## src/rtl/tern_mac_acc13.sv

```systemverilog
// Ternary-by-mod-q streaming multiply-accumulate.
// Each beat adds +c, -c or 0 to a 13-bit accumulator that wraps mod 2^13.
// The result and the beat count are held until downstream accepts them.

// 13-bit two-input adder; the carry out is dropped, so the sum wraps mod 2^13.
module add_2i13_o13 (
  input  logic [12:0] a,
  input  logic [12:0] b,
  output logic [12:0] s
);

  assign s = a + b;

endmodule

module tern_mac_acc13 #(
  parameter int NUM_BIT = 13,
  parameter int MAX_LEN = 701,
  parameter int CNT_W   = 10
) (
  input  logic               clk,
  input  logic               rst_n,
  input  logic               in_valid,
  output logic               in_ready,
  input  logic [NUM_BIT-1:0] in_coef,
  input  logic [1:0]         in_trit,
  input  logic               in_last,
  output logic               out_valid,
  input  logic               out_ready,
  output logic [NUM_BIT-1:0] out_sum,
  output logic [CNT_W-1:0]   out_len,
  output logic               out_err
);

  typedef enum logic [1:0] {IDLE, ACC, DRAIN, HOLD} state_t;

  localparam logic [CNT_W-1:0] LEN_MAX = CNT_W'(MAX_LEN);
  localparam logic [CNT_W-1:0] LEN_SAT = CNT_W'(MAX_LEN + 1);

  state_t             state;
  state_t             state_nxt;
  logic [NUM_BIT-1:0] acc;
  logic [NUM_BIT-1:0] acc_sum;
  logic [NUM_BIT-1:0] neg_coef;
  logic [NUM_BIT-1:0] op_sel;
  logic [NUM_BIT-1:0] op_reg;
  logic [CNT_W-1:0]   cnt;
  logic               err;
  logic               last_reg;
  logic               accept;

  assign in_ready = rst_n & ((state == IDLE) | (state == ACC));
  assign accept   = in_valid & in_ready;

  add_2i13_o13 u_neg (
    .a (~in_coef),
    .b (13'd1),
    .s (neg_coef)
  );

  add_2i13_o13 u_acc (
    .a (acc),
    .b (op_reg),
    .s (acc_sum)
  );

  // Decode the trit into the operand: +c, two's-complement -c, or zero.
  always_comb begin
    op_sel = '0;
    case (in_trit)
      2'b01:   op_sel = in_coef;
      2'b11:   op_sel = neg_coef;
      default: op_sel = '0;
    endcase
  end

  // Stage 1 registers the selected operand; it is zero on every cycle without an accepted beat.
  always_ff @(posedge clk or negedge rst_n) begin
    if (!rst_n) begin
      op_reg   <= '0;
      last_reg <= 1'b0;
    end else begin
      op_reg   <= accept ? op_sel : '0;
      last_reg <= accept & in_last;
    end
  end

  // Stage 2 accumulates, counts beats and collects the error flag; it is frozen in HOLD and cleared on handoff.
  always_ff @(posedge clk or negedge rst_n) begin
    if (!rst_n) begin
      acc <= '0;
      cnt <= '0;
      err <= 1'b0;
    end else if (state == HOLD) begin
      if (out_ready) begin
        acc <= '0;
        cnt <= '0;
        err <= 1'b0;
      end
    end else begin
      acc <= acc_sum;
      if (accept) begin
        if (cnt != LEN_SAT) begin
          cnt <= cnt + 1'b1;
        end
        if ((in_trit == 2'b10) || (cnt >= LEN_MAX)) begin
          err <= 1'b1;
        end
      end
    end
  end

  // State register.
  always_ff @(posedge clk or negedge rst_n) begin
    if (!rst_n) begin
      state <= IDLE;
    end else begin
      state <= state_nxt;
    end
  end

  // DRAIN stays while last_reg marks the final operand still waiting in stage 1, then moves to HOLD.
  always_comb begin
    state_nxt = state;
    case (state)
      IDLE:    if (accept) state_nxt = in_last ? DRAIN : ACC;
      ACC:     if (accept && in_last) state_nxt = DRAIN;
      DRAIN:   if (!last_reg) state_nxt = HOLD;
      HOLD:    if (out_ready) state_nxt = IDLE;
      default: state_nxt = IDLE;
    endcase
  end

  assign out_valid = (state == HOLD);
  assign out_sum   = out_valid ? acc : '0;
  assign out_len   = out_valid ? cnt : '0;
  assign out_err   = out_valid & err;

endmodule

```

## config.mk

```make
export PLATFORM = asap7
export DESIGN_NAME = tern_mac_acc13
export DESIGN_NICKNAME = d
export VERILOG_FILES = /design/src/rtl/tern_mac_acc13.sv
export SDC_FILE = /design/constraint.sdc
export NUM_CORES = 1
export LEC_CHECK = 0
export BUFFER_PORTS_ARGS = -buffer_cell BUFx2_ASAP7_75t_R
export CORE_MARGIN = 1
export CORE_UTILIZATION = 30
export CORNER = TC
export CTS_BUF_LIST = BUFx16f_ASAP7_75t_R
export CTS_CLUSTER_DIAMETER = 10
export DETAILED_ROUTE_END_ITERATION = 8
export GPL_ROUTABILITY_DRIVEN = 0
export HOLD_SLACK_MARGIN = 3.0
export PLACE_DENSITY = 0.58
export SYNTH_ARGS = -nofsm -noshare
export SYNTH_HDL_FRONTEND = slang
export SYNTH_SLANG_ARGS = --single-unit
```

## constraint.sdc

```tcl
# times in ps, capacitances in fF
create_clock -name clk -period 480 [get_ports clk]
set_clock_uncertainty 15 [all_clocks]
set_input_delay 24 -clock clk [delete_from_list [all_inputs] [get_ports clk]]
set_output_delay 24 -clock clk [all_outputs]
set_load 10 [all_outputs]
```

==> results.py, run 1 <==
metrics = {
    "run_status": {
        "status": "complete, no violations",
    },
    "drt": {
        "wl_um": 737,
        "via_per_inst": 5.99,
        "dr_total_vias": 2803,
        "drtAntennaViolNets": 0,
        "dr.pass1.iters": 4,
        "wl_per_cell_um": 1.57,
        "drc": 0,
        "drt_iter0_markers": 54,
    },
    "yosys": {
        "syn_avg_cell_area_um2": 0.139,
        "synth.top_cell.area_share_pct": 37.0,
        "synth_commonest_cells": "40 x DFFASRHQNx1, 30 x AND2x2, 23 x AO21x1",
        "yosysWarnings": 1,
        "async_reset_ff_share_pct": 100,
        "syn_inst": 295,
        "syn-cell-area_um2": 41.0,
        "synth_top_area_cell": "DFFASRHQNx1",
        "yosysMostFrequentCell": "DFFASRHQNx1",
        "ys_seq_area_share_pct": 37.0,
        "ys_top_cells_by_area": "DFFASRHQNx1 37%, XOR2x2 7.8%, AND2x2 6.4%, AO21x1 4.9%, XNOR2x2 4.3%",
        "ys_ff_latch": 40,
        "synthFlopType": "DFFASRHQNx1",
        "synth_cell_types": 28,
    },
    "timing": {
        "worst_slew_pin_slew_ps": 190,
        "fin_crit_sh_pct": 92.2,
        "setup_viol": 0,
        "slew_headroom_pct": 40.8,
        "rsz0062_at_grt": "false",
        "fmax_mhz": 2260,
        "setup_tns_ps": 0,
        "drv_slew": 0,
        "period_needed_ps": 443,
        "finalHoldViolCount": 0,
    },
    "global_routing": {
        "gr-usage-m3_pct": 10.0,
        "track_usage_pct": 4.98,
        "grt_overflow": 0,
        "grt_use_m2_pct": 10.8,
        "busiest_layer": "M2",
        "grt_pass1_wl_um": 1220,
        "grt_max_degree": 42,
        "grt_pass1_vias": 2632,
        "m4_usage_pct": 1.44,
    },
    "clock_tree": {
        "cts_setup_buffers": 0,
        "path_clk_slew_ps": 11,
        "htree_levels": 2,
        "cts_tree": "done",
        "clock_path_buffers": 2,
        "clock-sinks": 40,
        "cts_hold_buf": 4,
        "ctsResizeCount": 0,
        "cts-root-buf": "BUFx16f",
        "clk_latency_ps": 41,
        "cts_buffers": 5,
    },
    "place": {
        "port_buffers": 45,
        "dp_cells": 456,
        "dp_hpwl_um": 585,
    },
    "die": {
        "num_rows": 43,
        "die_w_um": 13.7,
        "initial_utilization_pct": 30.3,
        "fp.dieH_um": 13.7,
        "die_area_um2": 187,
        "ios": 46,
        "core_um2": 135,
    },
    "setup_path": {
        "path_class": "flip-flop to output port",
        "worstSetupEndpointType": "output port",
        "critPathRequiredTime_ps": 441,
        "path_cells": "OR2x2 > BUFx3 > INVx1 > AND2x2 > BUFx2",
        "slowest_delay_ps": 109,
        "crit_path_max_fanout": 33,
        "critPathSlowestCell": "INVx1",
        "cp.arrival_ps": 404,
        "crit_path_start_kind": "flip-flop",
        "r2r.worst_path.cells": 5,
        "r2r-start": "state[1]",
        "reg2reg_slack_ps": 44,
        "r2r_end": "cnt[9]",
    },
    "pwr": {
        "switching_share_pct": 43.1,
        "internal_power_mw": 0.276,
        "ir_worst_vdd_mv": 2.43,
        "power_leakage_nw": 38.9,
        "p_sw_mw": 0.209,
        "powerDensity_nw_per_um2": 9730,
        "seq_power_share_pct": 29.7,
        "power_frac_comb_pct": 46.5,
        "power_frac_clock_pct": 23.8,
    },
    "hold_path": {
        "hp-class": "input pin to asynchronous set/reset pin",
    },
    "final_layout": {
        "final_nets": 402,
        "layout-drive-gt1-share_pct": 44.5,
        "fin_util_pct": 36.8,
        "fin_cells": 468,
        "antenna_cells": 0,
        "syn_to_final_growth_pct": 21.6,
        "n_fill_cell": 706,
    },
    "job": {
        "maxCapViolations": 0,
    },
}
[layer usage]
metal / vias to the layer above / routed length (µm) / part of all wire [%]
M1: 1119 / - / -
M2: 1522 / 289 / 39
M3: 127 / 371 / 50
M4: 35 / 45 / 6.1
M5: 0 / 29 / 3.9
M6: 0 / 0 / 0
M7: - / 0 / 0
[worst max path at each step]
stage	from	to	slack, ps	cells past startpoint
global route	state[1]	out_sum[9]	22	5
finish	state[1]	out_sum[9]	37	5
CTS	state[1]	out_sum[9]	35	5
floorplan	state[1]	cnt[8]	133	9
global placement	state[1]	cnt[9]	51	5
detailed placement	state[1]	cnt[9]	40	5
[placed cells by master (no fill, tap or decap), types with 14 or more instances in the layout]
cell,n
INVx1,14
NOR2x1,18
TIEHIx1,40
BUFx2,49
OA21x2,15
XOR2x2,20
DFFASRHQNx1,40
NAND2x1,17
AO21x1,23
OR2x2,16
OR3x1,19
OAI21x1,15
AND2x2,30
[logic make-up after synthesis]
group,Yosys count,synth area share (%)
AOI/OAI and AO/OA,62,15.8
xor gates and xnor gates,31,12.1
adders and majority gates,13,4.34
buffers and inverters,26,3.98
DFF,40,37.0
other,1,0.107
and+or+nand+nor,122,26.7
[metrics by stage]
step	total power, mW	hold WS, ps	cell area (µm²)	setup WS, ps
floorplan	0.344	-12.2	42.7	133
global placement	0.369	36.2	47.7	50.9
detailed placement	0.372	35.9	47.7	40.1
CTS	0.489	7.48	49.8	34.5
global route	0.504	10.5	49.8	21.6
finish	0.485	9.07	49.8	37.3
[final cells by class]
| type | count | area [µm²] | area share, % |
|---|---|---|---|
| Multi-Input combinational cell | 228 | 24.2 | 48.5 |
| Sequential cell | 40 | 15.2 | 30.4 |
| Timing Repair Buffer | 52 | 3.83 | 7.69 |
| Tap cell | 86 | 2.51 | 5.03 |
| Tie cell | 40 | 1.75 | 3.51 |
| Clock buffer | 5 | 1.60 | 3.22 |
| Inverter | 14 | 0.612 | 1.23 |
| Clock inverter | 3 | 0.219 | 0.439 |
[power by group through the flow]
| stage | sequential (mW) | clock [mW] | combinational [mW] |
|---|---|---|---|
| floorplan | 0.136 | 0 | 0.207 |
| global placement | 0.145 | 0 | 0.224 |
| detailed placement | 0.145 | 0 | 0.226 |
| CTS | 0.144 | 0.118 | 0.227 |
| global route | 0.147 | 0.121 | 0.236 |
| finish | 0.144 | 0.115 | 0.226 |
[critical path: cells and delay by family, from the launching register on]
kind | cells | cell delay, ps
buf+inv | 3 | 198
simple gates | 2 | 80
flops | 1 | 79
Note: power is estimated with default switching activity, not from simulation.
==> run 2: changes to the inputs <==
PLACE_DENSITY = 0.57   (was 0.58)
SYNTH_HIERARCHICAL = 1   (was not set)
SYNTH_MINIMUM_KEEP_SIZE = 0   (was not set)
==> results.py, run 2 <==
metrics = {
    "place": {
        "dp_hpwl_um": 782,
        "dp_slack_ps": 133,
        "port_buffers": 45,
        "postPlaceCellArea_um2": 61.9,
    },
    "timing": {
        "setup_tns_ps": 0,
        "rsz0062_at_grt": "false",
        "drv_slew": 0,
        "setup_viol": 0,
        "worst_slew_pin_slew_ps": 122,
        "finalHoldViolCount": 0,
        "fin_crit_sh_pct": 72.4,
        "slew_headroom_pct": 61.9,
        "period_needed_ps": 348,
        "setup_ws_ps": 132,
        "fmax_mhz": 2880,
        "hold_slack_ps": 7.03,
    },
    "final_layout": {
        "syn_to_final_growth_pct": 20.1,
        "final_nets": 573,
        "n_fill_cell": 876,
        "final_common_cell": "INVx1",
        "antenna_cells": 0,
        "layout-drive-gt1-share_pct": 39.1,
        "mostFrequentLayoutCells": "69 x INVx1, 65 x AND2x2, 50 x BUFx2, 46 x AO21x1, 44 x TIELOx1",
        "design_area_um2": 64.1,
    },
    "setup_path": {
        "crit_path_max_fanout": 4,
        "r2r.worst_path.cells": 10,
        "crit_path_start_kind": "flip-flop",
        "critPathRequiredTime_ps": 486,
        "cp.arrival_ps": 354,
        "worstSetupEndpointType": "flip-flop",
        "path_class": "flip-flop to flip-flop",
    },
    "yosys": {
        "syn_inst": 425,
        "synth.top_cell.area_share_pct": 28.4,
        "ys_seq_area_share_pct": 28.4,
        "syn_avg_cell_area_um2": 0.126,
        "synth_cell_types": 40,
        "synth_commonest_cells": "69 x INVx1, 65 x AND2x2, 46 x AO21x1",
        "synth_top_area_cell": "DFFASRHQNx1",
        "synthFlopType": "DFFASRHQNx1",
        "async_reset_ff_share_pct": 100,
        "yosysWarnings": 34,
        "ys_top_cells_by_area": "DFFASRHQNx1 28%, AND2x2 11%, XOR2x2 8.1%, AO21x1 7.5%, INVx1 5.7%",
        "yosysMostFrequentCell": "INVx1",
        "syn-cell-area_um2": 53.3,
        "ys_ff_latch": 40,
    },
    "die": {
        "fp.dieH_um": 15.3,
        "num_rows": 49,
        "core_um2": 176,
        "ios": 46,
        "initial_utilization_pct": 30.4,
        "die_area_um2": 235,
        "die_w_um": 15.3,
    },
    "drt": {
        "via_per_inst": 5.80,
        "drt-m2-wl_um": 398,
        "dr.pass1.iters": 4,
        "drtAntennaViolNets": 0,
        "drt_iter0_markers": 85,
        "wl_m4_um": 59,
        "dr_total_vias": 3770,
        "wl_um": 977,
        "wl_m3_um": 482,
        "wl_per_cell_um": 1.50,
        "drc": 0,
    },
    "clock_tree": {
        "cts_setup_buffers": 0,
        "cts-root-buf": "BUFx16f",
        "cts_buffers": 5,
        "htree_levels": 2,
        "ctsResizeCount": 0,
        "clock-sinks": 40,
        "path_clk_slew_ps": 11,
        "cts_tree": "done",
        "clock_path_buffers": 2,
        "clk_latency_ps": 40,
    },
    "global_routing": {
        "track_usage_pct": 5.15,
        "grt_pass1_vias": 3532,
        "grt_pass1_wl_um": 1590,
        "grt_overflow": 0,
        "grt_max_degree": 38,
    },
    "pwr": {
        "p_sw_mw": 0.209,
        "switching_share_pct": 42.9,
        "internal_power_mw": 0.278,
        "seq_power_share_pct": 24.8,
        "powerDensity_nw_per_um2": 7590,
        "power_leakage_nw": 48.5,
        "power_frac_comb_pct": 51.3,
        "power_frac_clock_pct": 23.9,
        "p_total_mw": 0.486,
        "ir_worst_vdd_mv": 2.32,
    },
    "run_status": {
        "status": "complete, no violations",
    },
    "hold_path": {
        "hp-class": "input pin to flip-flop",
        "min_path_cells": 3,
    },
    "job": {
        "maxCapViolations": 0,
    },
}
run 2: cell types whose count changed in the layout (fill, tap and decap cells not counted), moves of 9 or more:
cell,delta
NAND2x1,-14
INVx1,+55
OAI21x1,-10
AND2x2,+35
OR2x2,-10
TIELOx1,+44
XOR2x1,+9
NOR2x1,-12
AO21x1,+23
run 2: worst paths after layout:
path | start | end | slack [ps]
worst max register to register | acc[0] | acc[10] | 132
worst min-delay path | in_coef[12] | op_reg[12] | 7
worst min register to register | err | err | 57
worst max-delay path | acc[0] | acc[10] | 132
min in group asynchronous | rst_n | state[0] | 17
max in group asynchronous | rst_n | op_reg[6] | 375
run 2: what timing repair did:
item	CTS	global route
setup endpoints to repair	0	0
hold buffers	5	0
hold endpoints to repair	4	0
run 2: logic make-up (layout without fill, tap and decap cells):
kind of cell	after synthesis	after routing	synth area share, %
AOI/OAI and AO/OA	94	94	20.7
xor gates and xnor gates	46	46	14.1
adders and majority gates	17	17	4.45
buffers and inverters	88	130	8.61
DFF	40	40	28.4
other	2	87	0.164
and+or+nand+nor	138	138	23.5
run 2: power groups by stage:
stage	clock [mW]	sequential [mW]	combinational [mW]
3_3_place_gp	0	0.121	0.248
4_1_cts	0.118	0.120	0.251
6_report	0.116	0.121	0.250
5_1_grt	0.120	0.122	0.262
3_5_place_dp	0	0.122	0.250
2_1_floorplan	0	0.113	0.235
run 2: through the flow:
step | utilization [%] | std cells
global route | 36.5 | 650
CTS | 36.5 | 650
floorplan | - | 510
detailed placement | 35.2 | 637
finish | 36.5 | 650
global placement | 35.2 | 637
run 2: layer usage:
metal	up-vias	GRT usage (%)	part of all wire, %
M6	0	0	0
M4	32	1.30	6.0
M5	0	1.41	3.7
M3	148	10.4	49
M1	1559	-	-
M7	-	0	0
M2	2031	11.8	41
run 2: cell type report:
| class | instances | area [µm²] | area share (%) |
|---|---|---|---|
| timing repair buffer | 52 | 3.82 | 5.96 |
| sequential | 40 | 15.2 | 23.7 |
| inverter | 70 | 3.09 | 4.82 |
| clock buffer | 5 | 1.60 | 2.50 |
| tap | 98 | 2.86 | 4.46 |
| clock inverter | 3 | 0.219 | 0.341 |
| tie | 87 | 3.81 | 5.94 |
| multi-input combinational | 295 | 33.5 | 52.3 |
run 2: critical path, cell delays in order, from the launching register on:
cell	delay, ps
DFFASRHQNx1	59
INVx1	19
AND2x2	27
FAx1	28
INVx1	17
MAJx2	30
MAJx2	32
AO211x2	29
AO21x1	23
XOR2x2	33
AO21x1	17
